## src/rtl/sap1_pkg.sv

```systemverilog
// Shared SAP-1 definitions: opcodes, one-hot T-states and control-word bit positions.
// Imported by the control sequencer and its ring counter.
package sap1_pkg;

   localparam logic [3:0] OP_LDA = 4'h0;
   localparam logic [3:0] OP_ADD = 4'h1;
   localparam logic [3:0] OP_SUB = 4'h2;
   localparam logic [3:0] OP_OUT = 4'hE;
   localparam logic [3:0] OP_HLT = 4'hF;

   typedef enum logic [5:0] {
      T1 = 6'b000001,
      T2 = 6'b000010,
      T3 = 6'b000100,
      T4 = 6'b001000,
      T5 = 6'b010000,
      T6 = 6'b100000
   } tstate_e;

   // Control word is laid out MSB-first as Cp Ep Lm CE Li Ei La Ea Su Eu Lb Lo.
   localparam int CW_WIDTH = 12;
   localparam int CW_CP    = 11;
   localparam int CW_EP    = 10;
   localparam int CW_LM    = 9;
   localparam int CW_CE    = 8;
   localparam int CW_LI    = 7;
   localparam int CW_EI    = 6;
   localparam int CW_LA    = 5;
   localparam int CW_EA    = 4;
   localparam int CW_SU    = 3;
   localparam int CW_EU    = 2;
   localparam int CW_LB    = 1;
   localparam int CW_LO    = 0;

   typedef logic [CW_WIDTH-1:0] ctrl_word_t;

   function automatic logic is_nop(input logic [3:0] op);
      return !(op inside {OP_LDA, OP_ADD, OP_SUB, OP_OUT, OP_HLT});
   endfunction

endpackage

```

## src/rtl/sap1_control_sequencer_if.sv

```systemverilog
// Bundle between the control sequencer and the SAP-1 datapath: opcode in, control word out.
// The sequencer takes the master side; the datapath model takes the slave side.
interface sap1_control_sequencer_if;
   logic [3:0] opCode;
   logic       Cp;
   logic       Ep;
   logic       Lm;
   logic       CE;
   logic       Li;
   logic       Ei;
   logic       La;
   logic       Ea;
   logic       Su;
   logic       Eu;
   logic       Lb;
   logic       Lo;
   logic       hlt;
   logic [5:0] tstate;

   modport master (
      input  opCode,
      output Cp, Ep, Lm, CE, Li, Ei, La, Ea, Su, Eu, Lb, Lo, hlt, tstate
   );

   modport slave (
      output opCode,
      input  Cp, Ep, Lm, CE, Li, Ei, La, Ea, Su, Eu, Lb, Lo, hlt, tstate
   );
endinterface

```

## src/rtl/sap1_ring_counter.sv

```systemverilog
// Six-state one-hot T-state ring, advancing on the falling clock edge.
// hold freezes the ring, early jumps back to T1; any non-one-hot value recovers to T1.
module sap1_ring_counter
   import sap1_pkg::*;
(
   input  logic    clk,
   input  logic    clr,
   input  logic    hold,
   input  logic    early,
   output tstate_e tstate
);

   tstate_e state_q;
   tstate_e state_d;
   logic    legal;

   // NOTE: every always_comb output gets a default first so no path leaves it unassigned (no latch).
   always_comb begin
      state_d = state_q;
      legal   = (state_q != 6'b0) && ((state_q & (state_q - 6'd1)) == 6'b0);
      if (!legal || early) begin
         state_d = T1;
      end else if (!hold) begin
         state_d = tstate_e'({state_q[4:0], state_q[5]});
      end
   end

   // NOTE: sequential state uses non-blocking assignments so all registers update together.
   always_ff @(negedge clk or posedge clr) begin
      if (clr) begin
         state_q <= T1;
      end else begin
         state_q <= state_d;
      end
   end

   assign tstate = state_q;

endmodule

```

## src/rtl/sap1_control_sequencer.sv

```systemverilog
// SAP-1 control sequencer: T-state ring plus microcode decode into the 12-bit control word.
// Outputs are combinational from T-state, opcode, halt and clr; state moves on negedge.
module sap1_control_sequencer
   import sap1_pkg::*;
#(
   parameter bit SHORT_CYCLE = 1'b0
)(
   input  logic                     clk,
   input  logic                     clr,
   sap1_control_sequencer_if.master bus
);

   tstate_e    tstate;
   logic       hlt_q;
   logic       halt_now;
   logic       hold;
   logic       early;
   ctrl_word_t cw;

   sap1_ring_counter u_ring (
      .clk    (clk),
      .clr    (clr),
      .hold   (hold),
      .early  (early),
      .tstate (tstate)
   );

   // Halt is decided in T4 so NOPs in short-cycle mode still pass through the check.
   always_comb begin
      halt_now = !hlt_q && (tstate == T4) && (bus.opCode == OP_HLT);
      hold     = hlt_q || halt_now;
      early    = 1'b0;
      if (SHORT_CYCLE && !hold) begin
         case (tstate)
            T4:      early = (bus.opCode == OP_OUT) || is_nop(bus.opCode);
            T5:      early = (bus.opCode == OP_LDA);
            default: early = 1'b0;
         endcase
      end
   end

   always_ff @(negedge clk or posedge clr) begin
      if (clr) begin
         hlt_q <= 1'b0;
      end else if (halt_now) begin
         hlt_q <= 1'b1;
      end
   end

   always_comb begin
      cw = '0;
      case (tstate)
         T1: begin
            cw[CW_EP] = 1'b1;
            cw[CW_LM] = 1'b1;
         end
         T2: cw[CW_CP] = 1'b1;
         T3: begin
            cw[CW_CE] = 1'b1;
            cw[CW_LI] = 1'b1;
         end
         T4: begin
            case (bus.opCode)
               OP_LDA, OP_ADD, OP_SUB: begin
                  cw[CW_EI] = 1'b1;
                  cw[CW_LM] = 1'b1;
               end
               OP_OUT: begin
                  cw[CW_EA] = 1'b1;
                  cw[CW_LO] = 1'b1;
               end
               default: cw = '0;
            endcase
         end
         T5: begin
            case (bus.opCode)
               OP_LDA: begin
                  cw[CW_CE] = 1'b1;
                  cw[CW_LA] = 1'b1;
               end
               OP_ADD, OP_SUB: begin
                  cw[CW_CE] = 1'b1;
                  cw[CW_LB] = 1'b1;
               end
               default: cw = '0;
            endcase
         end
         T6: begin
            if (bus.opCode == OP_ADD || bus.opCode == OP_SUB) begin
               cw[CW_EU] = 1'b1;
               cw[CW_LA] = 1'b1;
               cw[CW_SU] = (bus.opCode == OP_SUB);
            end
         end
         default: cw = '0;
      endcase
      // clr and halt mask everything so no partial load lands on the next posedge.
      if (clr || hlt_q) begin
         cw = '0;
      end
   end

   assign bus.Cp     = cw[CW_CP];
   assign bus.Ep     = cw[CW_EP];
   assign bus.Lm     = cw[CW_LM];
   assign bus.CE     = cw[CW_CE];
   assign bus.Li     = cw[CW_LI];
   assign bus.Ei     = cw[CW_EI];
   assign bus.La     = cw[CW_LA];
   assign bus.Ea     = cw[CW_EA];
   assign bus.Su     = cw[CW_SU];
   assign bus.Eu     = cw[CW_EU];
   assign bus.Lb     = cw[CW_LB];
   assign bus.Lo     = cw[CW_LO];
   assign bus.hlt    = hlt_q;
   assign bus.tstate = tstate;

   a_single_driver : assert property (@(posedge clk) disable iff (clr)
      $onehot0({bus.Ep, bus.CE, bus.Ei, bus.Ea, bus.Eu}));

   a_tstate_onehot : assert property (@(posedge clk) disable iff (clr)
      $onehot(tstate));

endmodule

```

## src/flat_wrapper.sv

```systemverilog
// flat-port wrapper written by rule: the top's interface ports become plain ports
module sap1_control_sequencer_flat import sap1_pkg::*;
#(
   parameter bit SHORT_CYCLE = 1'b0
)
  (clk, clr, bus_opCode, bus_Cp, bus_Ep, bus_Lm, bus_CE, bus_Li, bus_Ei, bus_La, bus_Ea, bus_Su, bus_Eu, bus_Lb, bus_Lo, bus_hlt, bus_tstate);
  sap1_control_sequencer_if bus_i ();
  input  logic clk;
  input  logic clr;
  input wire logic [$bits(bus_i.opCode)-1:0] bus_opCode;
  output wire logic [$bits(bus_i.Cp)-1:0] bus_Cp;
  output wire logic [$bits(bus_i.Ep)-1:0] bus_Ep;
  output wire logic [$bits(bus_i.Lm)-1:0] bus_Lm;
  output wire logic [$bits(bus_i.CE)-1:0] bus_CE;
  output wire logic [$bits(bus_i.Li)-1:0] bus_Li;
  output wire logic [$bits(bus_i.Ei)-1:0] bus_Ei;
  output wire logic [$bits(bus_i.La)-1:0] bus_La;
  output wire logic [$bits(bus_i.Ea)-1:0] bus_Ea;
  output wire logic [$bits(bus_i.Su)-1:0] bus_Su;
  output wire logic [$bits(bus_i.Eu)-1:0] bus_Eu;
  output wire logic [$bits(bus_i.Lb)-1:0] bus_Lb;
  output wire logic [$bits(bus_i.Lo)-1:0] bus_Lo;
  output wire logic [$bits(bus_i.hlt)-1:0] bus_hlt;
  output wire logic [$bits(bus_i.tstate)-1:0] bus_tstate;
  assign bus_i.opCode = bus_opCode;
  assign bus_Cp = bus_i.Cp;
  assign bus_Ep = bus_i.Ep;
  assign bus_Lm = bus_i.Lm;
  assign bus_CE = bus_i.CE;
  assign bus_Li = bus_i.Li;
  assign bus_Ei = bus_i.Ei;
  assign bus_La = bus_i.La;
  assign bus_Ea = bus_i.Ea;
  assign bus_Su = bus_i.Su;
  assign bus_Eu = bus_i.Eu;
  assign bus_Lb = bus_i.Lb;
  assign bus_Lo = bus_i.Lo;
  assign bus_hlt = bus_i.hlt;
  assign bus_tstate = bus_i.tstate;
  sap1_control_sequencer #(.SHORT_CYCLE(SHORT_CYCLE)) u_core (.clk(clk), .clr(clr), .bus(bus_i));
endmodule
```

## config.mk

```make
export PLATFORM = ihp-sg13g2
export DESIGN_NAME = sap1_control_sequencer_flat
export DESIGN_NICKNAME = d
export VERILOG_FILES = /design/src/rtl/sap1_pkg.sv /design/src/rtl/sap1_control_sequencer_if.sv /design/src/rtl/sap1_ring_counter.sv /design/src/rtl/sap1_control_sequencer.sv /design/src/flat_wrapper.sv
export SDC_FILE = /design/constraint.sdc
export NUM_CORES = 1
export LEC_CHECK = 0
export BUFFER_PORTS_ARGS = -buffer_cell sg13g2_buf_2
export CORE_AREA = 20 20 83 86
export DETAILED_ROUTE_END_ITERATION = 8
export DIE_AREA = 0 0 103 106
export GPL_TIMING_DRIVEN = 0
export HOLD_SLACK_MARGIN = 0.06
export SLEW_MARGIN = 20
export SYNTH_ARGS = -nofsm -noshare
export SYNTH_HDL_FRONTEND = slang
export SYNTH_HIERARCHICAL = 1
export SYNTH_SLANG_ARGS = --single-unit
```

## constraint.sdc

```tcl
create_clock -name clk -period 2.1 [get_ports clk]
set_input_delay 0.42 -clock clk [delete_from_list [all_inputs] [get_ports clk]]
set_output_delay 0.42 -clock clk [all_outputs]
set_load 0.02 [all_outputs]
```

# ---- Word level (Yosys, flattened, before mapping)
# Index checks and enable logic that the tools add are counted.
dict set report totals {
  out_inout_bits 19
  word_cells 44
  in_bits 6
  regBits 7
}
dict set report op_classes {
  bitwise 1
  mux 17
  n_eq_ne 11
  n_addsub 1
  reduce_logical 12
}
# cell n
set ops {}
lappend ops {{12-bit 2-to-1 mux} 1}
lappend ops {{6-bit 2-to-1 mux} 2}
lappend ops {{2-bit one-hot mux with 2 select lines} 3}
lappend ops {{4-bit == test, second input constant} 2}
lappend ops {{1-bit 2-to-1 mux} 8}
lappend ops {{6-bit bitwise AND} 1}
lappend ops {{6-bit by 1-bit == test with 1-bit output, second input constant} 1}
lappend ops {{6-bit by 2-bit == test with 1-bit output, second input constant} 1}
lappend ops {{6-bit by 3-bit == test with 1-bit output, second input constant} 1}
lappend ops {{6-bit by 4-bit == test with 1-bit output, second input constant} 1}
lappend ops {{6-bit by 5-bit == test with 1-bit output, second input constant} 1}
lappend ops {{6-bit == test, second input constant} 1}
lappend ops {{6-bit logical NOT} 1}
lappend ops {{6-bit nonzero test} 1}
lappend ops {{6-bit by 1-bit subtractor with 6-bit output, second input constant} 1}
lappend ops {{4-bit by 1-bit == test with 1-bit output, second input constant} 1}
lappend ops {{4-bit by 2-bit == test with 1-bit output, second input constant} 1}
lappend ops {{4-bit logical NOT} 1}
lappend ops {{2-bit 2-to-1 mux} 2}
lappend ops {{1-bit logical AND} 3}
lappend ops {{1-bit logical OR} 3}
lappend ops {{3-bit OR reduction} 1}
lappend ops {{2-bit inequality test, second input constant} 1}
lappend ops {{1-bit one-hot mux with 2 select lines} 1}
lappend ops {{2 further kinds} 2}

# ---- Longest topological paths before layout
# Gate-level depths: netlist of the first run.
dict set report depth {
  depth_word 6
  ltp_mapped 9
  depth_no_buf 8
}

# ---- Modules after synthesis
# Netlist of the first run, hierarchy kept.
# module seq_area_each_um2 cells_each instances area_per_inst_um2
set modules_own_cells {}
lappend modules_own_cells {sap1_ring_counter 293.9 41 1 631.4}
lappend modules_own_cells {sap1_control_sequencer 49.0 44 1 451.8}

==> metrics.md, run 1 <==
| Metric | Value |
|---|---|
| Headroom to the max-slew limit | `85.60%` |
| Overall global routing resource usage | `3.834%` |
| Max-fanout violation count | `0` |
| First-pass GRT wire length | `4680 microns` |
| Core Util, Final | `49.57%` |
| Gate power share | `5.2%` |
| CTS tree | `done` |
| Crit end category | `output port` |
| TritonRoute pass-1 iters | `4` |
| WP data arrival | `2.14 ns` |
| Average cell area after synthesis | `12.74 sq um` |
| Critical path fanouts, max | `7` |
| IO Port Bufs | `24` |
| DP HPWL | `2208 microns` |
| Clock latency on the worst-skew pair | `0.18 ns` |
| Yosys reg bits | `7` |
| Fin nets | `150` |
| Worst path slowest cell | `dfrbpq_2` |
| Clock transition at path regs | `0.03 ns` |
| Std cell rows | `16` |
| Sw frac | `19.27%` |
| Die ar. | `10920 sq um` |
| # diodes | `0` |
| Sw power | `0.05389 mW` |
| RSZ-0062 raised after global routing | `yes` |
| Yosys warnings | `5` |
| Hold_ws | `0.3368 ns` |
| Cell internal pwr | `0.2256 mW` |
| Most frequent cells in the layout | `buf_2, buf_1, inv_1, buf_8, nand2b_1` |
| Worst VDD drop | `0.002663 V` |
| Worst setup margin | `-0.4647 ns` |
| Share of layout cells above drive strength 1 | `46.15%` |
| RePlAce Congestion | `0.5210` |
| Core Area | `3774 sq um` |
| Max_cap viols | `0` |
| Sequential area share after synthesis | `31.66%` |
| Clock tree buffer depth | `2` |
| Crit path cell chain | `buf_8 > nor4_2 > nand4_1 > nor4_2 > buf_2 > buf_8` |
| Category of the worst setup path launch point | `flip-flop` |
| Seq pwr share | `63.8%` |
| Synth area leaders | `dfrbpq_1, nand2b_1, nor2_1` |
| Slew Limit Fails | `0` |
| Starting DRC count in detailed routing | `58` |
| Setup Skew | `0.005846 ns` |
| Layout area overhead | `72.70%` |
| Final Hold Fails | `0` |
| Clock root buffer | `buf_2` |
| Critical Path Max Stage Delay | `0.19 ns` |
| H-tree Lvls | `1` |
| Final setup viols | `18` |
| Initial antenna violation count | `0` |
| Area leader, netlist | `dfrbpq_1` |
| Status | `finished with violations` |
| Critical path start-end classification | `flip-flop to output port` |
| CTS Hold Bufs | `0` |
| Leak Pwr | `130.3 nW` |
| Most common library cell in the layout ignoring fill and taps | `buf_2` |
| Actual slew at the worst max-slew pin | `0.3611 ns` |
| Initial Util | `28.70%` |
| Vias in the first global route | `779` |
| CTS Buf Count | `3` |
| Total grt overflow | `0` |
| Power Dens Cells | `149.5 nW/um^2` |
| Failing checks | `setup timing` |
| Share of the synthesized area in the top cell type | `31.66%` |
| Largest net degree at the start of global routing | `9` |
| Synth Instances | `85` |
| Syn Nets | `91` |
| Via density per instance | `5.231` |
| Top-Level Pins | `25` |
| Netlist cell types | `25` |
| Clk pwr share | `30.9%` |
| Filler instances | `245` |
| Wire per inst | `20.92 microns` |
| DIE WIDTH | `103 microns` |
| Cell area after synthesis | `1083 sq um` |
| Worst Path Required | `1.68 ns` |
| DR DRC count | `0` |
| Hold crit path type | `flip-flop to flip-flop` |
| CTS sink count | `7` |
| WL final | `2992 microns` |
| Tap Cells | `0` |
| Routed Antenna Nets | `0` |
| Die Y | `106 microns` |
| Via count | `748` |
sequential cells by signal, summed over array words and instances, names as in the netlist:
name and flops:
u_core/u_ring/tstate 6, u_core/bus.hlt 1
power groups by stage:
stage | registers, mW | logic, mW | clock network [mW]
final | 0.178 | 0.0147 | 0.0865
after global routing | 0.178 | 0.0160 | 0.0998
after CTS | 0.178 | 0.0145 | 0.0879
after detailed placement | 0.180 | 0.0115 | 0.0176
after global placement | 0.180 | 0.0111 | 0.0176
after floorplan | 0.180 | 0.00498 | 0.0176
kinds of logic after synthesis:
family,share of synthesized area (%)
simple gates,43.55
compound gates,11.89
buf+inv,7.538
flops,31.66
mux,3.350
xor+xnor,1.340
other cells,0.6700
cell usage after synthesis:
cell,count
or3_1,1
and2_1,4
xor2_1,1
buf_1,1
nor2b_1,1
o21ai_1,5
nor2_1,10
nand3_1,2
a21o_1,1
nor4_2,3
dfrbpq_1,7
nor2b_2,1
and3_1,3
nand2b_1,9
mux2_1,2
nand3b_1,1
a22oi_1,1
nand4_1,4
inv_1,11
a21oi_1,5
buf_4,1
nor3_1,2
tielo,1
nand2_1,7
a221oi_1,1
timing repair:
item | in CTS | in global routing
endpoints found under the setup margin | 18 | 20
setup buffers | 23 | 6
resized for setup | 20 | 13
pin swaps | 6 | 7
through the flow:
stage | setup slack [ns] | setup TNS (ns) | cell area, sq um | instances | power [mW]
after global routing | -0.5552 | -7.121 | 1871 | 143 | 0.2939
after CTS | -0.4827 | -6.928 | 1778 | 141 | 0.2808
after floorplan | -0.4232 | -2.147 | 1154 | 85 | 0.2025
final | -0.4647 | -5.694 | 1871 | 143 | 0.2796
after detailed placement | -0.5951 | -6.107 | 1401 | 113 | 0.2090
after global placement | -0.4019 | -4.128 | 1372 | 109 | 0.2086
area by class of cell:
class,instances,area [sq um],area share (%)
Buffer,1,9.072,0.4850
Tie cell,1,7.258,0.3880
Clock inverter,8,43.55,2.328
Inverter,9,58.06,3.104
Sequential cell,7,355.6,19.01
Timing Repair Buffer,50,660.4,35.31
Clock buffer,3,27.22,1.455
Multi-Input combinational cell,64,709.4,37.92
worst max-delay path: cells and delay by family (launching register included):
kind / cells / cell delay (ns)
AND/OR/NAND/NOR: 3 / 0.46
flip-flops: 1 / 0.19
buffers and inverters: 3 / 0.27
worst paths after layout:
kind / from / depth (start not counted) / slack [ns] / endpoint
min in group asynchronous: clr / 2 / 1.53 / u_core/bus.hlt$_DFFE_NP0P_
worst max register to register: u_core/u_ring/tstate[5]$_DFFE_NP0P_ / 11 / 0.66 / u_core/u_ring/tstate[0]$_DFFE_NP1P_
worst min-delay path: u_core/bus.hlt$_DFFE_NP0P_ / 2 / 0.34 / u_core/bus.hlt$_DFFE_NP0P_
worst max-delay path: u_core/u_ring/tstate[5]$_DFFE_NP0P_ / 6 / -0.46 / bus_Lo
worst min register to register: u_core/bus.hlt$_DFFE_NP0P_ / 2 / 0.34 / u_core/bus.hlt$_DFFE_NP0P_
max in group asynchronous: clr / 2 / 0.41 / u_core/u_ring/tstate[2]$_DFFE_NP0P_
routing by layer:
layer	GRT usage, %	up-vias	wire (microns)
Metal4	0.1379	0	62
Metal3	5.760	11	1335
Metal1	-	406	-
Metal2	10.11	331	1594
Metal5	0	-	0
Note: power is estimated with default switching activity, not from simulation.
==> inputs of run 2 (changes only) <==
SKIP_LAST_GASP = 1   (was not set)
clock period = 3.3 ns   (was 2.1 ns; I/O delays follow)
==> run 2 against run 1 <==
  * The flow still finishes with violations (setup timing)
  * Register-to-register slack improved by 1.3 ns
  * Cell count fell by 0.70%
  * Power fell by 37%
  * Global-route usage down 0.11 points
  * Cell area fell by 13%
  * Via count down 2.0%
  * Worst hold slack lost 0.0037 ns
  * Count of clock-buffer cells in the layout did not move
  * Critical path type unchanged
==> metrics.md, run 2 (synthesis results as in run 1) <==
| Metric | Value |
|---|---|
| Status | `finished with violations` |
| Failing checks | `setup timing` |
| Layout area overhead | `49.58%` |
| WP data arrival | `2.74 ns (+0.60 ns)` |
| Die ar. | `10920 sq um (unchanged)` |
| Vias in the first global route | `716 (-8.1%)` |
| Max_cap viols | `0 (unchanged)` |
| Final Hold Fails | `0 (unchanged)` |
| Final setup viols | `6 (-12)` |
| RSZ-0062 raised after global routing | `yes` |
| DP Cell Count | `113 (unchanged)` |
| Clock transition at path regs | `0.03 ns (about the same)` |
| DR DRC count | `0 (unchanged)` |
| Top-Level Pins | `25 (unchanged)` |
| Register area | `353.8 sq um (-0.51%)` |
| Initial antenna violation count | `0 (unchanged)` |
| Category of the worst setup path launch point | `flip-flop` |
| Multi-input gate area | `667.7 sq um (-5.9%)` |
| Fin nets | `149 (-0.67%)` |
| CTS sink count | `7 (unchanged)` |
| Clock tree buffer depth | `2 (unchanged)` |
| Crit path cell chain | `nor4_2 > nand4_1 > buf_2 > nor4_2 > buf_2 > buf_8` |
| Most common library cell in the layout ignoring fill and taps | `buf_2` |
| Reg2reg end | `u_core/u_ring/tstate[0]$_DFFE_NP1P_` |
| Reg-to-Reg Start | `u_core/u_ring/tstate[1]$_DFFE_NP0P_` |
| Routed Antenna Nets | `0 (unchanged)` |
| Worst reg2reg path depth | `10 (-1)` |
| Buf+Inv Stages, Crit Path | `3 (unchanged)` |
| Core Area | `3774 sq um (unchanged)` |
| Die Y | `106 microns (unchanged)` |
| Clock latency on the worst-skew pair | `0.19 ns (about the same)` |
| Worst path slowest cell | `dfrbpq_2` |
| Critical Path Max Stage Delay | `0.19 ns (about the same)` |
| R2R setup slack | `1.93 ns (+1.27 ns)` |
| IO Port Bufs | `24 (unchanged)` |
| Worst setup endpoint | `bus_Lo` |
| Via density per instance | `5.162 (-1.3%)` |
| Std cell rows | `16 (unchanged)` |
| Power Dens Cells | `109.5 nW/um^2 (-27%)` |
| Post-Layout Cell Count | `142 (-0.70%)` |
| Leak Pwr | `136.7 nW (+4.9%)` |
| TritonRoute pass-1 iters | `3 (-1)` |
| Tap Cells | `0 (unchanged)` |
| Share of layout cells above drive strength 1 | `33.80% (-12 points)` |
| WP depth | `6 (unchanged)` |
| DIE WIDTH | `103 microns (unchanged)` |
| Critical path fanouts, max | `4 (-3)` |
| CTS tree | `done` |
| Wire per inst | `21.42 microns (+2.4%)` |
| Max-fanout violation count | `0 (unchanged)` |
| RePlAce Congestion | `0.5387 (+3.4%)` |
| Wl on Metal2 | `1654 microns (+3.8%)` |
| Critical path start-end classification | `flip-flop to output port` |
| Highest metal used | `Metal3` |
| Total grt overflow | `0 (unchanged)` |
| Actual slew at the worst max-slew pin | `0.3456 ns (-0.01554 ns)` |
| Crit end category | `output port` |
| CP delay by family, top | `simple AND/OR/NAND/NOR gates` |
| CTS Hold Bufs | `0 (unchanged)` |
| H-tree Lvls | `1 (unchanged)` |
| WL final | `3042 microns (+1.7%)` |
| Metal4 WL | `0 microns (-100%)` |
| Most frequent cells in the layout | `buf_2, buf_1, inv_1, nand2b_1, nor2_1` |
| DP HPWL | `2225 microns (+0.77%)` |
| Via count | `733 (-2.0%)` |
| Starting DRC count in detailed routing | `27 (-53%)` |
| Setup Skew | `0.008001 ns (+0.002155 ns)` |
| Crit path from | `u_core/u_ring/tstate[1]$_DFFE_NP0P_` |
| Largest register FFs | `6 (unchanged)` |
| Largest net degree at the start of global routing | `9 (unchanged)` |
| Initial Util | `28.70% (unchanged)` |
| First-pass GRT wire length | `4528 microns (-3.2%)` |
| CTS Buf Count | `3 (unchanged)` |
| Metal3 Wirelength | `1388 microns (+4.0%)` |
| Worst Path Required | `2.64 ns (+0.96 ns)` |
| Place WS | `-0.2032 ns (+0.3920 ns)` |
| Worst setup margin | `-0.09641 ns (+0.3683 ns)` |
| # diodes | `0 (unchanged)` |
| Design Area, Final | `1620 sq um (-13%)` |
| DP Area | `1341 sq um (-4.3%)` |
| Overall global routing resource usage | `3.728% (-0.11 points)` |
| Slew Limit Fails | `0 (unchanged)` |
| Headroom to the max-slew limit | `86.22% (+0.62 points)` |
| Filler instances | `272 (+11%)` |
| Hold crit path type | `flip-flop to flip-flop` |
| Worst VDD drop | `0.0007312 V (-73%)` |
| Clock root buffer | `buf_2` |
[run 2: final cells by class]
cell class	instances	share of cell area [%]
inverter	9	3.359
tie	1	0.4479
timing repair buffer	48	27.32
multi-input combinational	64	41.21
buffer	2	1.456
clock buffer	3	1.680
clock inverter	8	2.688
sequential	7	21.84
[run 2: routing by layer]
layer,vias to the layer above,GRT usage (%)
Metal5,-,0
Metal3,0,6.057
Metal4,0,0
Metal1,401,-
Metal2,332,9.333
[run 2: worst min-delay path by stage]
stage                                  to  cells after the start                       start
2_1_floorplan  u_core/bus.hlt$_DFFE_NP0P_                      2  u_core/bus.hlt$_DFFE_NP0P_
3_3_place_gp   u_core/bus.hlt$_DFFE_NP0P_                      2  u_core/bus.hlt$_DFFE_NP0P_
3_5_place_dp   u_core/bus.hlt$_DFFE_NP0P_                      2  u_core/bus.hlt$_DFFE_NP0P_
4_1_cts        u_core/bus.hlt$_DFFE_NP0P_                      2  u_core/bus.hlt$_DFFE_NP0P_
5_1_grt        u_core/bus.hlt$_DFFE_NP0P_                      2  u_core/bus.hlt$_DFFE_NP0P_
6_report       u_core/bus.hlt$_DFFE_NP0P_                      2  u_core/bus.hlt$_DFFE_NP0P_
[run 2: timing repair]
item / 4_1_cts / 5_1_grt
setup buffers: 5 / 18
resized for setup: 7 / 11
endpoints found under the setup margin: 13 / 17
pin swaps: 4 / 13
[run 2: worst min-delay path, delay by kind of cell, from the launching register on]
family / cells / cell delay (ns)
DFF: 1 / 0.19
buffers and inverters: 1 / 0.05
AOI/OAI and AO/OA: 1 / 0.05
[run 2: stage by stage]
step           util [%]  hold slack (ns)  TNS (ns)  power (mW)
4_1_cts           38.89           0.3452   -0.7260      0.1784
3_3_place_gp      34.76           0.3483  -0.08098      0.1325
3_5_place_dp      35.53           0.3667    -1.190      0.1328
6_report          42.93           0.3331   -0.2876      0.1775
5_1_grt           42.93           0.3586    -1.404      0.1869
2_1_floorplan         -           0.3793  -0.06528      0.1286
[run 2: where the power goes]
group	switching, mW	internal, mW	total (mW)
Sequential	0	0.113	0.113
Combinational	0.00478	0.00268	0.00748
Clock	0.0309	0.0255	0.0565
Total	0.0357	0.142	0.177
==> inputs of run 3 (changes only) <==
PLACE_DENSITY_LB_ADDON = 0.15   (was not set)
==> run 3 against run 2 <==
  * The run still ends with setup timing unresolved
  * Non-clock buffer count decreased by 7
  * Die area unchanged
  * Cell area decreased by 4.1%
  * Combinational power about the same
  * First-iteration DRC count increased by 19%
  * Sequential power about the same
==> metrics.md, run 3 (synthesis results as in run 1) <==
| Metric | Value |
|---|---|
| Status | `finished with violations` |
| Failing checks | `setup timing` |
| Vias in the first global route | `749 (+4.6%)` |
| Largest register FFs | `6 (unchanged)` |
| Hold crit path type | `flip-flop to flip-flop` |
| WP data arrival | `2.75 ns (about the same)` |
| Die ar. | `10920 sq um (unchanged)` |
| Power Dens Cells | `114.2 nW/um^2 (+4.2%)` |
| Via density per instance | `5.148 (-0.27%)` |
| H-tree Lvls | `1 (unchanged)` |
| Most common library cell in the layout ignoring fill and taps | `buf_2` |
| Reg2reg end | `u_core/u_ring/tstate[0]$_DFFE_NP1P_` |
| Worst Path Required | `2.64 ns (about the same)` |
| Clock latency on the worst-skew pair | `0.19 ns (about the same)` |
| Filler instances | `275 (+1.1%)` |
| Share of layout cells above drive strength 1 | `34.81% (+1.0 points)` |
| Total grt overflow | `0 (unchanged)` |
| Largest net degree at the start of global routing | `9 (unchanged)` |
| Worst setup margin | `-0.1100 ns (-0.01354 ns)` |
| Worst reg2reg path depth | `10 (unchanged)` |
| RePlAce Congestion | `0.5216 (-3.2%)` |
| Std cell rows | `16 (unchanged)` |
| DP Cell Count | `113 (unchanged)` |
| Via count | `695 (-5.2%)` |
| CTS tree | `done` |
| Initial antenna violation count | `0 (unchanged)` |
| Max-fanout violation count | `0 (unchanged)` |
| Final setup viols | `8 (+2)` |
| Reg-to-Reg Start | `u_core/u_ring/tstate[0]$_DFFE_NP1P_` |
| Routed Antenna Nets | `0 (unchanged)` |
| Clock tree buffer depth | `2 (unchanged)` |
| CTS sink count | `7 (unchanged)` |
| Worst setup endpoint | `bus_Lo` |
| Core Area | `3774 sq um (unchanged)` |
| Max_cap viols | `0 (unchanged)` |
| Metal3 Wirelength | `1281 microns (-7.7%)` |
| Final Hold Fails | `0 (unchanged)` |
| Post-Layout Cell Count | `135 (-4.9%)` |
| R2R setup slack | `1.90 ns (-0.03 ns)` |
| TritonRoute pass-1 iters | `4 (+1)` |
| Clock root buffer | `buf_2` |
| Setup TNS Final | `-0.2937 ns (-0.006125 ns)` |
| Register area | `353.8 sq um (unchanged)` |
| Multi-input gate area | `665.9 sq um (-0.27%)` |
| Wire per inst | `21.87 microns (+2.1%)` |
| Critical path start-end classification | `flip-flop to output port` |
| RSZ-0062 raised after global routing | `yes` |
| Tap Cells | `0 (unchanged)` |
| DP HPWL | `2219 microns (-0.28%)` |
| CTS Buf Count | `3 (unchanged)` |
| Crit end category | `output port` |
| Top-Level Pins | `25 (unchanged)` |
| Leak Pwr | `140.3 nW (+2.6%)` |
| Core Util, Final | `41.15% (-1.8 points)` |
| Starting DRC count in detailed routing | `32 (+19%)` |
| DR DRC count | `0 (unchanged)` |
| Fin nets | `142 (-4.7%)` |
| Slew Limit Fails | `0 (unchanged)` |
| # diodes | `0 (unchanged)` |
| Worst VDD drop | `0.001218 V (+67%)` |
| Die Y | `106 microns (unchanged)` |
| Clock transition at path regs | `0.03 ns (about the same)` |
| Category of the worst setup path launch point | `flip-flop` |
| Headroom to the max-slew limit | `83.79% (-2.4 points)` |
| Setup Skew | `0.005542 ns (-0.002459 ns)` |
| Wl on Metal2 | `1657 microns (+0.18%)` |
| Most frequent cells in the layout | `buf_2, inv_1, buf_1, nor2_1, nand2b_1` |
| First-pass GRT wire length | `4672 microns (+3.2%)` |
| Initial Util | `28.70% (unchanged)` |
| Hold_ws | `0.3496 ns (+0.01642 ns)` |
| WL final | `2953 microns (-2.9%)` |
| IO Port Bufs | `24 (unchanged)` |
| Crit path from | `u_core/u_ring/tstate[0]$_DFFE_NP1P_` |
| Actual slew at the worst max-slew pin | `0.4063 ns (+0.06076 ns)` |
| Critical path fanouts, max | `4 (unchanged)` |
| Layout area overhead | `43.38%` |
| DIE WIDTH | `103 microns (unchanged)` |
| Overall global routing resource usage | `3.921% (+0.19 points)` |
| Metal4 WL | `14 microns (+14 microns)` |
run 3: area by class of cell:
| cell class | instances | share of cell area, % |
|---|---|---|
| Clock inverter | 8 | 2.804 |
| Clock buffer | 3 | 1.752 |
| Timing Repair Buffer | 41 | 24.30 |
| Buffer | 2 | 1.519 |
| Multi-Input combinational cell | 64 | 42.87 |
| Sequential cell | 7 | 22.78 |
| Tie cell | 1 | 0.4673 |
| Inverter | 9 | 3.505 |
run 3: through the flow:
step / instance area [sq um] / worst slack [ns] / power (mW)
after global placement: 1312 / -0.07213 / 0.1327
after floorplan: 1094 / -0.06528 / 0.1286
after detailed placement: 1341 / -0.2895 / 0.1328
after CTS: 1497 / -0.1376 / 0.1781
after global routing: 1553 / -0.1992 / 0.1856
final: 1553 / -0.1100 / 0.1773
run 3: worst min-delay path by stage:
stage / endpoint / start / slack (ns) / depth (start not counted)
global placement: u_core/bus.hlt$_DFFE_NP0P_ / u_core/bus.hlt$_DFFE_NP0P_ / 0.35 / 2
finish: u_core/bus.hlt$_DFFE_NP0P_ / u_core/bus.hlt$_DFFE_NP0P_ / 0.35 / 2
detailed placement: u_core/u_ring/tstate[4]$_DFFE_NP0P_ / u_core/u_ring/tstate[4]$_DFFE_NP0P_ / 0.37 / 3
floorplan: u_core/bus.hlt$_DFFE_NP0P_ / u_core/bus.hlt$_DFFE_NP0P_ / 0.38 / 2
global route: u_core/bus.hlt$_DFFE_NP0P_ / u_core/bus.hlt$_DFFE_NP0P_ / 0.40 / 2
CTS: u_core/bus.hlt$_DFFE_NP0P_ / u_core/bus.hlt$_DFFE_NP0P_ / 0.36 / 2
run 3: timing repair:
item / 4_1_cts / 5_1_grt
endpoints found under the setup margin: 10 / 16
setup buffers: 6 / 9
hold endpoints to repair: 0 / 0
gates cloned: 0 / 0
hold buffers: 0 / 0
gates resized for setup: 11 / 4
pin swaps: 6 / 1
run 3: critical path, stage by stage, from the launching register on:
cell and delay, ns:
dfrbpq_2 0.20, inv_4 0.03, nor4_2 0.16, nand4_1 0.11, buf_2 0.11, nor4_2 0.11, buf_2 0.12, buf_8 0.07
run 3: layer usage:
layer   GRT usage (%)  share of wire, %
Metal3          6.320                43
Metal5              0                 0
Metal4              0              0.47
Metal2          9.885                56
run 3: power by group:
| part | internal [mW] | switching, mW |
|---|---|---|
| combinational | 0.00268 | 0.00477 |
| sequential | 0.113 | 0 |
| clock | 0.0255 | 0.0307 |
